$ cat src/rtl/fifo_pkg.sv
// Shared helpers for the FIFO family. Address widths depend on module
// parameters, so each module derives them from clog2 locally.
package fifo_pkg;

    function automatic int clog2(input int value);
        int r;
        int v;
        r = 0;
        v = value - 1;
        while (v > 0) begin
            r++;
            v = v >> 1;
        end
        return r;
    endfunction

endpackage

$ cat src/rtl/fifo_nto1_if.sv
// Bus bundle for the N-to-1 width-down FIFO: wide write side, narrow read side.
interface fifo_nto1_if
    import fifo_pkg::*;
#(
    parameter int DSIZE = 8,
    parameter int NSIZE = 4,
    parameter int DEPTH = 4
);
    localparam int WAW = clog2(DEPTH);
    localparam int RAW = clog2(DEPTH * NSIZE);

    // Handshake: a write transfers on an edge where wr_en && !wr_full; a read
    // transfers where rd_en && !rd_empty, and its item appears on rd_data with
    // rd_vld=1 after that edge. Requests against full/empty are dropped.
    logic                     wr_en;
    logic [DSIZE*NSIZE-1:0]   wr_data;
    logic                     wr_full;
    logic                     wr_almost_full;
    logic [WAW:0]             wr_count;
    logic                     rd_en;
    logic [DSIZE-1:0]         rd_data;
    logic                     rd_vld;
    logic                     rd_last;
    logic                     rd_empty;
    logic                     rd_almost_empty;
    logic [RAW:0]             rd_count;

    modport master (
        output wr_en, wr_data, rd_en,
        input  wr_full, wr_almost_full, wr_count,
        input  rd_data, rd_vld, rd_last, rd_empty, rd_almost_empty, rd_count
    );

    modport slave (
        input  wr_en, wr_data, rd_en,
        output wr_full, wr_almost_full, wr_count,
        output rd_data, rd_vld, rd_last, rd_empty, rd_almost_empty, rd_count
    );
endinterface

$ cat src/rtl/fifo_nto1_mem.sv
// Wide-word storage with one write port and a combinational narrow slice read.
// Slice 0 is the most significant item of the stored word.
module fifo_nto1_mem
    import fifo_pkg::*;
#(
    parameter int DSIZE = 8,
    parameter int NSIZE = 4,
    parameter int DEPTH = 4,
    localparam int WAW   = clog2(DEPTH),
    localparam int SFBIT = clog2(NSIZE),
    localparam int SW    = (SFBIT == 0) ? 1 : SFBIT
) (
    input  logic                   clk,
    input  logic                   we,
    input  logic [WAW-1:0]         wr_addr,
    input  logic [DSIZE*NSIZE-1:0] wr_data,
    input  logic [WAW-1:0]         rd_word,
    input  logic [SW-1:0]          rd_slice,
    output logic [DSIZE-1:0]       rd_item
);
    logic [DSIZE*NSIZE-1:0]       mem [DEPTH];
    logic [NSIZE-1:0][DSIZE-1:0]  word;
    logic [SW-1:0]                sel;

    always_ff @(posedge clk) begin
        if (we) begin
            mem[wr_addr] <= wr_data;
        end
    end

    // Packed element k holds bits [k*DSIZE +: DSIZE], so slice s is element NSIZE-1-s.
    always_comb begin
        word    = mem[rd_word];
        sel     = SW'(NSIZE - 1) - rd_slice;
        rd_item = word[sel];
    end
endmodule

$ cat src/rtl/fifo_nto1.sv
// Single-clock width-down FIFO: one wide word in, NSIZE narrow items out, MSB first.
// Pointers, occupancy counters, flag decode and the registered read output live here.
module fifo_nto1
    import fifo_pkg::*;
#(
    parameter int               DSIZE     = 8,
    parameter int               NSIZE     = 4,
    parameter int               DEPTH     = 4,
    parameter int               ALMOST    = 2,
    parameter logic [DSIZE-1:0] DEF_VALUE = '0
) (
    input  logic        clk,
    input  logic        rst,
    fifo_nto1_if.slave  bus
);
    localparam int WAW   = clog2(DEPTH);
    localparam int RAW   = clog2(DEPTH * NSIZE);
    localparam int SFBIT = clog2(NSIZE);
    localparam int SW    = (SFBIT == 0) ? 1 : SFBIT;

    logic [WAW-1:0] wr_ptr;
    logic [RAW-1:0] rd_ptr;
    logic [WAW:0]   wcnt, wcnt_nxt;
    logic [RAW:0]   rcnt, rcnt_nxt;
    logic           full, empty;
    logic           wr_acc, rd_acc;
    logic [WAW-1:0] rd_word;
    logic [SW-1:0]  rd_slice;
    logic           slice_last;
    logic [DSIZE-1:0] rd_item;

    assign full   = (wcnt == (WAW+1)'(DEPTH));
    assign empty  = (rcnt == '0);
    assign wr_acc = bus.wr_en && !full;
    assign rd_acc = bus.rd_en && !empty;

    // Upper read-pointer bits pick the word, the low SFBIT bits pick the slice.
    assign rd_word = rd_ptr[RAW-1 -: WAW];
    if (SFBIT == 0) begin : g_single
        assign rd_slice = '0;
    end else begin : g_multi
        assign rd_slice = rd_ptr[SFBIT-1:0];
    end
    assign slice_last = (rd_slice == SW'(NSIZE - 1));

    fifo_nto1_mem #(
        .DSIZE (DSIZE),
        .NSIZE (NSIZE),
        .DEPTH (DEPTH)
    ) u_mem (
        .clk      (clk),
        .we       (wr_acc),
        .wr_addr  (wr_ptr),
        .wr_data  (bus.wr_data),
        .rd_word  (rd_word),
        .rd_slice (rd_slice),
        .rd_item  (rd_item)
    );

    // A wide slot is freed only when its final slice is consumed.
    always_comb begin
        wcnt_nxt = wcnt;
        rcnt_nxt = rcnt;
        if (wr_acc) begin
            wcnt_nxt = wcnt_nxt + (WAW+1)'(1);
            rcnt_nxt = rcnt_nxt + (RAW+1)'(NSIZE);
        end
        if (rd_acc) begin
            rcnt_nxt = rcnt_nxt - (RAW+1)'(1);
            if (slice_last) begin
                wcnt_nxt = wcnt_nxt - (WAW+1)'(1);
            end
        end
    end

    always_ff @(posedge clk) begin
        if (rst) begin
            wr_ptr <= '0;
            rd_ptr <= '0;
            wcnt   <= '0;
            rcnt   <= '0;
        end else begin
            if (wr_acc) wr_ptr <= wr_ptr + WAW'(1);
            if (rd_acc) rd_ptr <= rd_ptr + RAW'(1);
            wcnt <= wcnt_nxt;
            rcnt <= rcnt_nxt;
        end
    end

    always_ff @(posedge clk) begin
        if (rst) begin
            bus.rd_data <= DEF_VALUE;
            bus.rd_vld  <= 1'b0;
            bus.rd_last <= 1'b0;
        end else begin
            bus.rd_vld  <= rd_acc;
            bus.rd_last <= rd_acc && slice_last;
            if (rd_acc) begin
                bus.rd_data <= rd_item;
            end
        end
    end

    assign bus.wr_full         = full;
    assign bus.rd_empty        = empty;
    assign bus.wr_count        = wcnt;
    assign bus.rd_count        = rcnt;
    assign bus.wr_almost_full  = (wcnt >= (WAW+1)'(DEPTH - ALMOST));
    assign bus.rd_almost_empty = (rcnt <= (RAW+1)'(ALMOST));

    a_wcnt_range: assert property (@(posedge clk) disable iff (rst) wcnt <= (WAW+1)'(DEPTH));
    a_rcnt_range: assert property (@(posedge clk) disable iff (rst) rcnt <= (RAW+1)'(DEPTH * NSIZE));
endmodule

$ cat src/flat_wrapper.sv
// flat-port wrapper written by rule: the top's interface ports become plain ports
module fifo_nto1_flat import fifo_pkg::*;
#(
    parameter int               DSIZE     = 8,
    parameter int               NSIZE     = 4,
    parameter int               DEPTH     = 4,
    parameter int               ALMOST    = 2,
    parameter logic [DSIZE-1:0] DEF_VALUE = '0
)
  (clk, rst, bus_wr_en, bus_wr_data, bus_rd_en, bus_wr_full, bus_wr_almost_full, bus_wr_count, bus_rd_data, bus_rd_vld, bus_rd_last, bus_rd_empty, bus_rd_almost_empty, bus_rd_count);
  fifo_nto1_if #(.DSIZE(DSIZE), .NSIZE(NSIZE), .DEPTH(DEPTH)) bus_i ();
  input  logic clk;
  input  logic rst;
  input wire logic [$bits(bus_i.wr_en)-1:0] bus_wr_en;
  input wire logic [$bits(bus_i.wr_data)-1:0] bus_wr_data;
  input wire logic [$bits(bus_i.rd_en)-1:0] bus_rd_en;
  output wire logic [$bits(bus_i.wr_full)-1:0] bus_wr_full;
  output wire logic [$bits(bus_i.wr_almost_full)-1:0] bus_wr_almost_full;
  output wire logic [$bits(bus_i.wr_count)-1:0] bus_wr_count;
  output wire logic [$bits(bus_i.rd_data)-1:0] bus_rd_data;
  output wire logic [$bits(bus_i.rd_vld)-1:0] bus_rd_vld;
  output wire logic [$bits(bus_i.rd_last)-1:0] bus_rd_last;
  output wire logic [$bits(bus_i.rd_empty)-1:0] bus_rd_empty;
  output wire logic [$bits(bus_i.rd_almost_empty)-1:0] bus_rd_almost_empty;
  output wire logic [$bits(bus_i.rd_count)-1:0] bus_rd_count;
  assign bus_i.wr_en = bus_wr_en;
  assign bus_i.wr_data = bus_wr_data;
  assign bus_i.rd_en = bus_rd_en;
  assign bus_wr_full = bus_i.wr_full;
  assign bus_wr_almost_full = bus_i.wr_almost_full;
  assign bus_wr_count = bus_i.wr_count;
  assign bus_rd_data = bus_i.rd_data;
  assign bus_rd_vld = bus_i.rd_vld;
  assign bus_rd_last = bus_i.rd_last;
  assign bus_rd_empty = bus_i.rd_empty;
  assign bus_rd_almost_empty = bus_i.rd_almost_empty;
  assign bus_rd_count = bus_i.rd_count;
  fifo_nto1 #(.DSIZE(DSIZE), .NSIZE(NSIZE), .DEPTH(DEPTH), .ALMOST(ALMOST), .DEF_VALUE(DEF_VALUE)) u_core (.clk(clk), .rst(rst), .bus(bus_i));
endmodule
$ cat config.mk
export PLATFORM = asap7
export DESIGN_NAME = fifo_nto1_flat
export DESIGN_NICKNAME = d
export VERILOG_FILES = /design/src/rtl/fifo_pkg.sv /design/src/rtl/fifo_nto1_if.sv /design/src/rtl/fifo_nto1_mem.sv /design/src/rtl/fifo_nto1.sv /design/src/flat_wrapper.sv
export SDC_FILE = /design/constraint.sdc
export NUM_CORES = 1
export LEC_CHECK = 0
export ABC_AREA = 1
export BUFFER_PORTS_ARGS = -buffer_cell BUFx2_ASAP7_75t_R
export CAP_MARGIN = 20
export CORE_UTILIZATION = 38
export CORNER = BC
export CTS_CLUSTER_SIZE = 10
export DETAILED_ROUTE_END_ITERATION = 8
export GPL_TIMING_DRIVEN = 0
export SKIP_CTS_REPAIR_TIMING = 1
export SLEW_MARGIN = 10
export SYNTH_ARGS = -nofsm -noshare
export SYNTH_HDL_FRONTEND = slang
export SYNTH_SLANG_ARGS = --single-unit
$ cat constraint.sdc
# times in ps, capacitances in fF
create_clock -name clk -period 277 [get_ports clk]
set_clock_uncertainty 20 [all_clocks]
set_input_delay 13.85 -clock clk [delete_from_list [all_inputs] [get_ports clk]]
set_output_delay 13.85 -clock clk [all_outputs]
set_load 3 [all_outputs]
# Word level (Yosys, flattened, before mapping)
# Memories as Yosys holds them, arrays and structs flattened. A register that Yosys moved wholly into a read port is not among the register bits.
# Index checks and enable logic that the tools add are counted.
# classes
addsub	7
magnitude_cmp	3
eq_ne	2
n_mux	11
n_reduce_logical	6
# op_table
op	n
$bmux 8 s2	1
$mux 5	2
$mux 3	3
$mux 8	1
$add 5x3->5 const B	1
$le 5x2->1 const B	1
$logic_not 5->1	1
$sub 5x1->5 const B	1
$add 4x1->4 const B	1
$mux 2	2
$add 3x1->3 const B	1
$eq 3x3->1 const B	1
$ge 3x2->1 const B	1
$logic_and 1x1->1	3
$lt 2x3->1 const B	1
$sub 3x1->3 const B	1
$add 2x1->2 const B	1
$eq 2x2->1 const B	1
$logic_not 1->1	2
$mux 1	2
$sub 2x2->2 const A	1
# word_totals
mem_bits_rw	128
wordCells	37
regBits	24
in_bits	36
output_inout_bits	22
mem_count	1
# mem_list
name	words	width	rd	rd_clocked_by_memory_dff	wr	line_no	source
u_core.u_mem.mem	4	32	1	1	1	fifo_nto1_mem.sv:21	logic [DSIZE*NSIZE-1:0] mem [DEPTH];

# Depth between registers and ports, before layout
# Gate-level depths: netlist (run 1).
# logic_depth
ltp_word	7
depth_mapped	9
ltp_nobuf	7

# Hierarchy
# From an unflattened synthesis (run 1), not the netlist that was laid out.
# hier_totals
hier_cells	857
area_unflattened_um2	111.639
# modules_own_cells
mod	seq_area_each_um2	area_per_inst_um2	instances	cells_per_inst
fifo_nto1_mem	37.325	92.160	1	700
fifo_nto1	6.998	19.479	1	157

# Worst setup path after synthesis (run 1)
# No wires, ideal clock.
# synth_path
path_kind	register to register
start	reg u_core.wcnt[0] (netlist: u_core.bus.wr_count[0])
end	mem u_core.u_mem.mem[3][17] (netlist bit)
path_stages_with_launch	9
t_required_ps	242.0
n_path_buf	2
arrival_ps	188.7
setup_slack_ps	53.3
period_less_slack_ps	223.7
setup_time_ps	15.0
cell_sequence	DFFHQNx1 NAND2x2 OAI21x1 NOR2x2 NAND2x1 BUFx6f BUFx4f NAND2x1 OA21x2
# synth_via
elab_chain_len	5
# synth_lines
item	line_no	source
start: declaration	fifo_nto1.sv:23	logic [WAW:0] wcnt, wcnt_nxt;
start signal: assignment	fifo_nto1.sv:85	wcnt <= wcnt_nxt;
$eq 3x3->1	fifo_nto1.sv:32	assign full = (wcnt == (WAW+1)'(DEPTH));
$logic_not 1->1	fifo_nto1.sv:34	assign wr_acc = bus.wr_en && !full;
$logic_and 1x1->1	fifo_nto1.sv:34	
$mux 1	fifo_nto1_mem.sv:26	if (we) begin
$mux 1 (implied by the code)	fifo_nto1_mem.sv:27	mem[wr_addr] <= wr_data;
end: declaration	fifo_nto1_mem.sv:21	
# Every way passes these cells.

# Worst setup path in the final report (run 1)
# layout_path
start	reg u_core.wcnt[0] (netlist: u_core.bus.wr_count[0])
end	mem u_core.u_mem.mem[3][18] (netlist bit)
# The elaborated chain is that of the path after synthesis.

==> out/summary.txt, run 1 <==
Status - finished with violations
Failing checks - hold timing
Wire per inst - 1.99 microns
Final #Nets - 1173
Seq/Total Area, Yosys - 41.6%
Top delay family on crit path - simple AND/OR/NAND/NOR gates
Total leakage power - 82.7 nW
Crit path largest cell delay - 53 ps
Die ar. - 355 sq um
ANT cells - 0
Layout cell share with drive strength beyond 1 - 41.0%
Total I/O pin count - 58
TritonCTS clock tree - built
PwrDens - 23200 nW/um^2
Number of global-route vias before repair - 6581
Clk root buf - BUFx4
Die extent in y - 18.9 microns
Detail Route Antenna Nets - 0
Core area - 281 sq um
Critical Path Start Type - flip-flop
Critical Path Most Common Cell - NAND2x1
Post-Syn Nets - 901
Max-capacitance violation count - 0
Slowest CP cell - DFFHQNx1
WP buf/inv - 3
Final hold viol count - 2
Cells after Synth - 865
Main area contributors after synthesis - DFFHQNx1 (42%), OA21x2 (10%), NAND2x1 (10%)
Fin. max-slew vios - 0
Placed Cells incl. Taps - 1046
FP Rows - 62
IO buf count - 57
Fin cells - 1274
GRT Util Overall - 8.39%
Post-synthesis register bit count - 154
CP Cell Sequence - NAND2x2, OAI21x1, NOR2x2, NAND2x1, BUFx6f, BUFx4f, NAND2x1, OA21x2, BUFx2
Starting Density - 38.4%
Fin crit share - 91.9%
Clock latency at the later pin of the worst-skew pair - 64 ps
Routability Congestion - 0.562
Remaining DRCs - 0
TritonCTS Buffers - 17
Die Wd - 18.9 microns
Area Growth Syn to Fin - 25.6%
DR vias - 8160
First-pass GRT wire length - 3700 microns
Slew margin rel. - 67.6%
Via-per-instance ratio - 6.41
Post-DP HPWL - 1720 microns
Final setup viols - 0
Area share of the largest cell type after synthesis - 41.6%
CTS H-tree lvls - 4
Ys Warns - 1
Slew @ Worst Pin - 104 ps
Worst-path fanout max - 10
Syn Area/Cell - 0.125 sq um
FMAX - 3.93 GHz
CP required - 312 ps
Setup crit end kind - flip-flop
WHS - -0.777 ps
Clock Sinks - 154
Post-Route WL - 2540 microns
RSZ-0062 raised after global routing - no
CTS clk-pin slew, worst paths - 14 ps
Worst vdd ir - 0.00617 V
Synth area leader - DFFHQNx1
Setup CP Type - reg -> reg
Min Tclk post-route - 255 ps
Arrival time at the worst endpoint - 290 ps
Gr ovfl total - 0
Post-synthesis cell area - 108 sq um
Initial detailed-routing violation count - 108
Cell variety after synth - 21
Fin Setup TNS - 0 ps
Largest net degree at the start of global routing - 17
Largest buffer count on any clock path - 2
Worst Hold Class - in -> reg
Drt pass-1 iters - 3
Layout fillers - 1527
routing by layer:
metal | global-route usage [%] | routed length (microns)
M7 | 0 | 0
M6 | 0 | 0
M5 | 1.89 | 46
M4 | 1.74 | 173
M3 | 16.2 | 1200
M2 | 21.0 | 1120
placed cells by master (no fill, tap or decap):
cell type,count
BUFx6f,4
BUFx4f,4
BUFx4,1
INVx6,1
OA21x2,109
BUFx12,1
CKINVDCx6p67,1
NAND2x2,4
NOR3x1,10
BUFx24,1
NAND3x1,7
NOR2x1,78
XOR2x2,5
INVx5,4
AO21x1,107
AOI21x1,51
INVx1,112
BUFx10,16
AND2x2,9
OA211x2,7
OAI21x1,26
BUFx2,290
NAND2x1,127
DFFHQNx1,154
AOI22x1,1
BUFx3,10
NOR2x2,1
AND3x1,5
INVx3,4
cell usage after synthesis (all sizes together):
| library cell | n |
|---|---|
| AND3 | 5 |
| NOR3 | 10 |
| AOI22 | 1 |
| NAND2 | 131 |
| AOI21 | 51 |
| BUF | 52 |
| DFFHQN | 154 |
| AND2 | 9 |
| AO21 | 107 |
| XOR2 | 5 |
| NAND3 | 7 |
| OA21 | 109 |
| NOR2 | 79 |
| INV | 112 |
| OA211 | 7 |
| OAI21 | 26 |
worst min-delay path, delay by kind of cell:
family,cells,cell delay (ps)
buffers and inverters,5,56
AOI/OAI and AO/OA,1,13
and+or+nand+nor,1,10
sequential cells by signal, indices dropped and copies added, names as in the netlist, named ones only:
signal	flops
u_core.bus.rd_count	5
u_core.bus.rd_data	8
u_core.bus.rd_last	1
u_core.bus.rd_vld	1
u_core.bus.wr_count	3
u_core.rd_ptr	4
u_core.u_mem.mem	128
u_core.wr_ptr	2
cell type report:
| type | instances | area [sq um] | area share, % |
|---|---|---|---|
| buffer | 52 | 4.27 | 3.15 |
| inverter | 112 | 4.90 | 3.61 |
| timing repair buffer | 253 | 18.4 | 13.6 |
| tap | 124 | 3.62 | 2.67 |
| clock buffer | 22 | 4.39 | 3.24 |
| clock inverter | 10 | 1.17 | 0.861 |
| sequential | 154 | 44.9 | 33.1 |
| multi-input combinational | 547 | 53.8 | 39.7 |
final timing paths:
kind / slack [ps] / startpoint / to / depth (start not counted)
max reg2reg: 22 / u_core.bus.wr_count[0] / u_core.u_mem.mem[3][18] / 9
min: -0.8 / bus_wr_data[9] / u_core.u_mem.mem[2][9] / 7
max: 22 / u_core.bus.wr_count[0] / u_core.u_mem.mem[3][18] / 9
min reg2reg: 23 / u_core.rd_ptr[3] / flip-flop / 1
through the flow:
stage | utilization, % | hold WS, ps | worst slack, ps | power, W | cell area, sq um
floorplan | - | -8.51 | 53.3 | 0.00210 | 108
global placement | 41.2 | 10.8 | 32.6 | 0.00224 | 116
detailed placement | 41.2 | 10.9 | 33.2 | 0.00224 | 116
CTS | 43.1 | -55.8 | 34.8 | 0.00306 | 121
global route | 48.2 | -0.106 | 13.8 | 0.00323 | 136
finish | 48.2 | -0.777 | 22.4 | 0.00315 | 136
cells by family after synthesis:
| kind of cell | synth area share [%] |
|---|---|
| xor+xnor | 0.743 |
| simple gates | 21.0 |
| flops | 41.6 |
| buf+inv | 8.50 |
| compound gates | 28.2 |
power by group:
| group | switching, W | internal (W) |
|---|---|---|
| logic | 0.000473 | 0.000484 |
| clock network | 0.000370 | 0.000464 |
| registers | 0.000131 | 0.00122 |
| total | 0.000974 | 0.00217 |
(Power assumes the default switching activity.)
==> inputs of run 2 (changes only) <==
Clock period 277 ps to 270 ps, I/O delays scaled along.
==> out/summary.txt, run 2 (synthesis gave the netlist of run 1 again) <==
Via-per-instance ratio - 6.47
ANT cells - 0
Arrival time at the worst endpoint - 287 ps
GRT Util Overall - 8.39%
DR vias - 8166
FP Rows - 62
Setup CP Type - reg -> reg
CTS clk-pin slew, worst paths - 14 ps
FMAX - 3.95 GHz
Die ar. - 355 sq um
Worst Reg-to-Reg Cells - 8
Commonest non-fill, non-tap cell in the layout - BUFx2
Net Sw Power - 0.000994 W
Switching Fraction - 31.0%
Fin crit share - 93.8%
First-pass GRT wire length - 3700 microns
Status - complete, no violations
Detail Route Antenna Nets - 0
Slew @ Worst Pin - 104 ps
Worst vdd ir - 0.00632 V
Routability Congestion - 0.562
CP required - 304 ps
RSZ-0062 raised after global routing - no
Number of global-route vias before repair - 6581
Worst-path fanout max - 10
Total leakage power - 82.1 nW
Final cell utilization of the core - 47.9%
Area of the multi-input gates - 53.8 sq um
Gr ovfl total - 0
Remaining DRCs - 0
Final hold viol count - 0
Area Growth Syn to Fin - 24.8%
Critical Path Start Type - flip-flop
Starting Density - 38.4%
Slowest CP cell - DFFHQNx1
Final #Nets - 1162
Placed Cells incl. Taps - 1046
Clock latency at the later pin of the worst-skew pair - 64 ps
P_int - 0.00221 W
Power share of the clock group - 26.7%
Dpl ws - 26.2 ps
Register Area - 44.9 sq um
Fin cells - 1263
Combinational share of power - 30.0%
Total I/O pin count - 58
Sequential share of power - 43.3%
Fin. max-slew vios - 0
Min Tclk post-route - 253 ps
Die extent in y - 18.9 microns
Layout cell share with drive strength beyond 1 - 40.5%
Slew margin rel. - 67.6%
Fin Setup TNS - 0 ps
Drt pass-1 iters - 3
Core area - 281 sq um
Initial detailed-routing violation count - 98
Layout fillers - 1519
Final setup viols - 0
TritonCTS Buffers - 17
Die Wd - 18.9 microns
TritonCTS clock tree - built
Wire per inst - 2.00 microns
Max reg flops - 128
Total power - 0.00321 W
Max-capacitance violation count - 0
Largest Register - u_core.u_mem.mem
CTS H-tree lvls - 4
Largest buffer count on any clock path - 2
PwrDens - 23800 nW/um^2
Commonest cells after routing, fill and taps aside - BUFx2 (279), DFFHQNx1 (154), NAND2x1 (127)
Post-Route WL - 2520 microns
Clk root buf - BUFx4
Post-DP HPWL - 1720 microns
Worst hold stages - 7
Final WS setup - 16.8 ps
Worst Hold Class - in -> reg
Largest net degree at the start of global routing - 17
Crit path largest cell delay - 54 ps
Clock Sinks - 154
IO buf count - 57
Setup crit end kind - flip-flop
CP Cell Sequence - NAND2x2, OAI21x1, NOR2x2, NAND2x1, BUFx6f, BUFx3, OA21x2, BUFx2
-- run 2: cell type report --
class / instances / share of cell area [%]
timing repair buffer: 242 / 13.1
multi-input combinational: 547 / 40.0
buffer: 52 / 3.17
clock inverter: 10 / 0.866
sequential: 154 / 33.3
tap: 124 / 2.68
inverter: 112 / 3.64
clock buffer: 22 / 3.26
-- run 2: critical path: cells and delay by family (launching register included) --
kind | cells | cell delay, ps
flip-flops | 1 | 54
AO/OA/AOI/OAI | 2 | 55
buffers and inverters | 3 | 56
AND/OR/NAND/NOR | 3 | 49
-- run 2: per-layer routing --
layer,wire [microns],global-route usage (%)
M2,1120,21.0
M3,1190,16.2
M4,163,1.74
M5,46,1.89
M6,0,0
M7,0,0
-- run 2: worst paths after layout --
path | end | from | slack, ps
max | u_core.u_mem.mem[3][0] | u_core.bus.wr_count[0] | 17
min | u_core.u_mem.mem[0][8] | bus_wr_data[8] | 0.2
min reg2reg | flip-flop | u_core.rd_ptr[3] | 23
max reg2reg | u_core.u_mem.mem[3][0] | u_core.bus.wr_count[0] | 17
-- run 2: metrics by stage --
| stage | hold WS, ps | instance area (sq um) |
|---|---|---|
| floorplan | -8.86 | 108 |
| detailed placement | 10.5 | 116 |
| finish | 0.236 | 135 |
| CTS | -56.2 | 121 |
| global route | 0.396 | 135 |
| global placement | 10.4 | 116 |
-- run 2: power groups by stage --
stage               Combinational [W]  Sequential, W  Clock, W
floorplan                    0.000755        0.00140         0
global placement             0.000878        0.00142         0
detailed placement           0.000881        0.00142         0
CTS                          0.000886        0.00139  0.000859
global route                  0.00101        0.00140  0.000886
finish                       0.000962        0.00139  0.000856
==> inputs of run 3 (changes only) <==
Settings changed: CELL_PAD_IN_SITES_DETAIL_PLACEMENT set to 1, CELL_PAD_IN_SITES_GLOBAL_PLACEMENT set to 1, PLACE_DENSITY_LB_ADDON set to 0.1.
==> out/summary.txt, run 3 (synthesis gave the netlist of run 1 again) <==
IO buf count - 57
RR Endpoint - u_core.u_mem.mem[3][23]
FMAX - 3.99 GHz
Final setup viols - 0
CP Cell Sequence - NAND2x2, OAI21x1, NOR2x2, NAND2x1, BUFx6f, BUFx4f, NAND2x1, OA21x2, BUFx2
Min Tclk post-route - 251 ps
Worst-path fanout max - 10
Layout fillers - 1982
Commonest cells after routing, fill and taps aside - BUFx2 (279), DFFHQNx1 (154), NAND2x1 (127)
Sequential share of power - 41.8%
Via-per-instance ratio - 6.41
Arrival time at the worst endpoint - 286 ps
Final hold viol count - 0
GRT Util Overall - 9.10%
Slew margin rel. - 70.2%
Fin Setup TNS - 0 ps
Area Growth Syn to Fin - 25.5%
WHS - 5.44 ps
Slew @ Worst Pin - 95.4 ps
Cell count along the critical path - 9
Gr ovfl total - 0
Largest net degree at the start of global routing - 17
Max-capacitance violation count - 0
Setup CP Type - reg -> reg
DR vias - 8092
Worst Hold Class - in -> reg
Critical Path Most Common Cell - NAND2x1
TritonCTS Buffers - 17
Clock Sinks - 154
DR top layer - M5
Clk root buf - BUFx4
FP Rows - 62
Clock latency at the later pin of the worst-skew pair - 64 ps
CP required - 305 ps
Post-Route WL - 2790 microns
Status - complete, no violations
Power share of the clock group - 29.3%
Top delay family on crit path - simple AND/OR/NAND/NOR gates
Commonest non-fill, non-tap cell in the layout - BUFx2
Final #Nets - 1161
Wire per inst - 2.21 microns
CTS H-tree lvls - 4
Die extent in y - 18.9 microns
Wire length on M3 - 1350 microns
CTS clk-pin slew, worst paths - 14 ps
Flop-to-flop setup slack - 19 ps
Total leakage power - 82.9 nW
Layout cell share with drive strength beyond 1 - 40.4%
Wl on M2 - 1280 microns
Post-DP HPWL - 1860 microns
Total I/O pin count - 58
First-pass GRT wire length - 3920 microns
Combinational share of power - 28.9%
Crit path largest cell delay - 52 ps
Detail Route Antenna Nets - 0
Fin. max-slew vios - 0
Initial detailed-routing violation count - 87
Area of the multi-input gates - 53.8 sq um
Starting Density - 38.4%
Worst Setup EP - u_core.u_mem.mem[3][23]
WP buf/inv - 3
M4 Wirelength - 120 microns
RSZ-0062 raised after global routing - no
Net Sw Power - 0.000999 W
Die Wd - 18.9 microns
Worst Reg-to-Reg Cells - 9
P_int - 0.00232 W
Die ar. - 355 sq um
TritonCTS clock tree - built
Number of global-route vias before repair - 6989
Register Area - 44.9 sq um
Slowest CP cell - DFFHQNx1
Remaining DRCs - 0
Routability Congestion - 0.560
Critical Path Start Type - flip-flop
PwrDens - 24500 nW/um^2
R2r startpoint - u_core.bus.wr_count[0]
Final cell utilization of the core - 48.2%
Core area - 281 sq um
Drt pass-1 iters - 6
Setup crit end kind - flip-flop
ANT cells - 0
Largest Register - u_core.u_mem.mem
Worst vdd ir - 0.00612 V
Fin crit share - 92.9%
Largest buffer count on any clock path - 2
Switching Fraction - 30.1%
Critical path origin - u_core.bus.wr_count[0]
Max reg flops - 128
[run 3: routing by layer]
metal | global-route usage (%) | vias to the layer above
M5 | 1.81 | 0
M6 | 0 | 0
M4 | 1.91 | 40
M3 | 18.2 | 253
M7 | 0 | -
M1 | - | 3293
M2 | 22.3 | 4506
[run 3: cell type report]
cell class | instances | area share, %
inverters | 112 | 3.62
multi-input cells | 547 | 39.7
clock buffers | 24 | 4.00
flip-flops and latches | 154 | 33.1
well taps | 124 | 2.67
clock inverters | 8 | 0.710
repair buffers | 241 | 13.0
plain buffers | 52 | 3.15
[run 3: worst register-to-register path, stage delays in order (launching register included)]
cell and delay (ps):
DFFHQNx1 52, NAND2x2 19, OAI21x1 30, NOR2x2 22, NAND2x1 14, BUFx6f 20
BUFx4f 24, NAND2x1 12, OA21x2 16, BUFx2 12
[run 3: power groups by stage]
| stage | Combinational [W] | Clock, W | Sequential, W |
|---|---|---|---|
| after floorplan | 0.000755 | 0 | 0.00140 |
| after global placement | 0.000888 | 0 | 0.00142 |
| after detailed placement | 0.000890 | 0 | 0.00142 |
| after CTS | 0.000894 | 0.000980 | 0.00139 |
| after global routing | 0.00101 | 0.00100 | 0.00140 |
| final | 0.000959 | 0.000973 | 0.00139 |
[run 3: worst min-delay path by stage]
stage,slack [ps],startpoint,cells after the start,endpoint
after detailed placement,12,rst,2,u_core.bus.rd_vld
after floorplan,-9,rst,1,u_core.bus.rd_vld
final,5,bus_wr_data[6],7,u_core.u_mem.mem[3][6]
after global placement,12,rst,2,u_core.bus.rd_vld
after global routing,3,bus_wr_data[6],7,u_core.u_mem.mem[1][6]
after CTS,-57,rst,2,u_core.bus.rd_vld
[run 3: metrics by stage]
stage | instance area [sq um] | total power (W) | cells | setup WS [ps]
final | 135 | 0.00332 | 1262 | 19.2
after global routing | 135 | 0.00341 | 1262 | 10.1
after CTS | 122 | 0.00327 | 1078 | 26.9
after detailed placement | 116 | 0.00231 | 1046 | 23.2
after global placement | 116 | 0.00230 | 1046 | 22.1
after floorplan | 108 | 0.00216 | 865 | 46.3
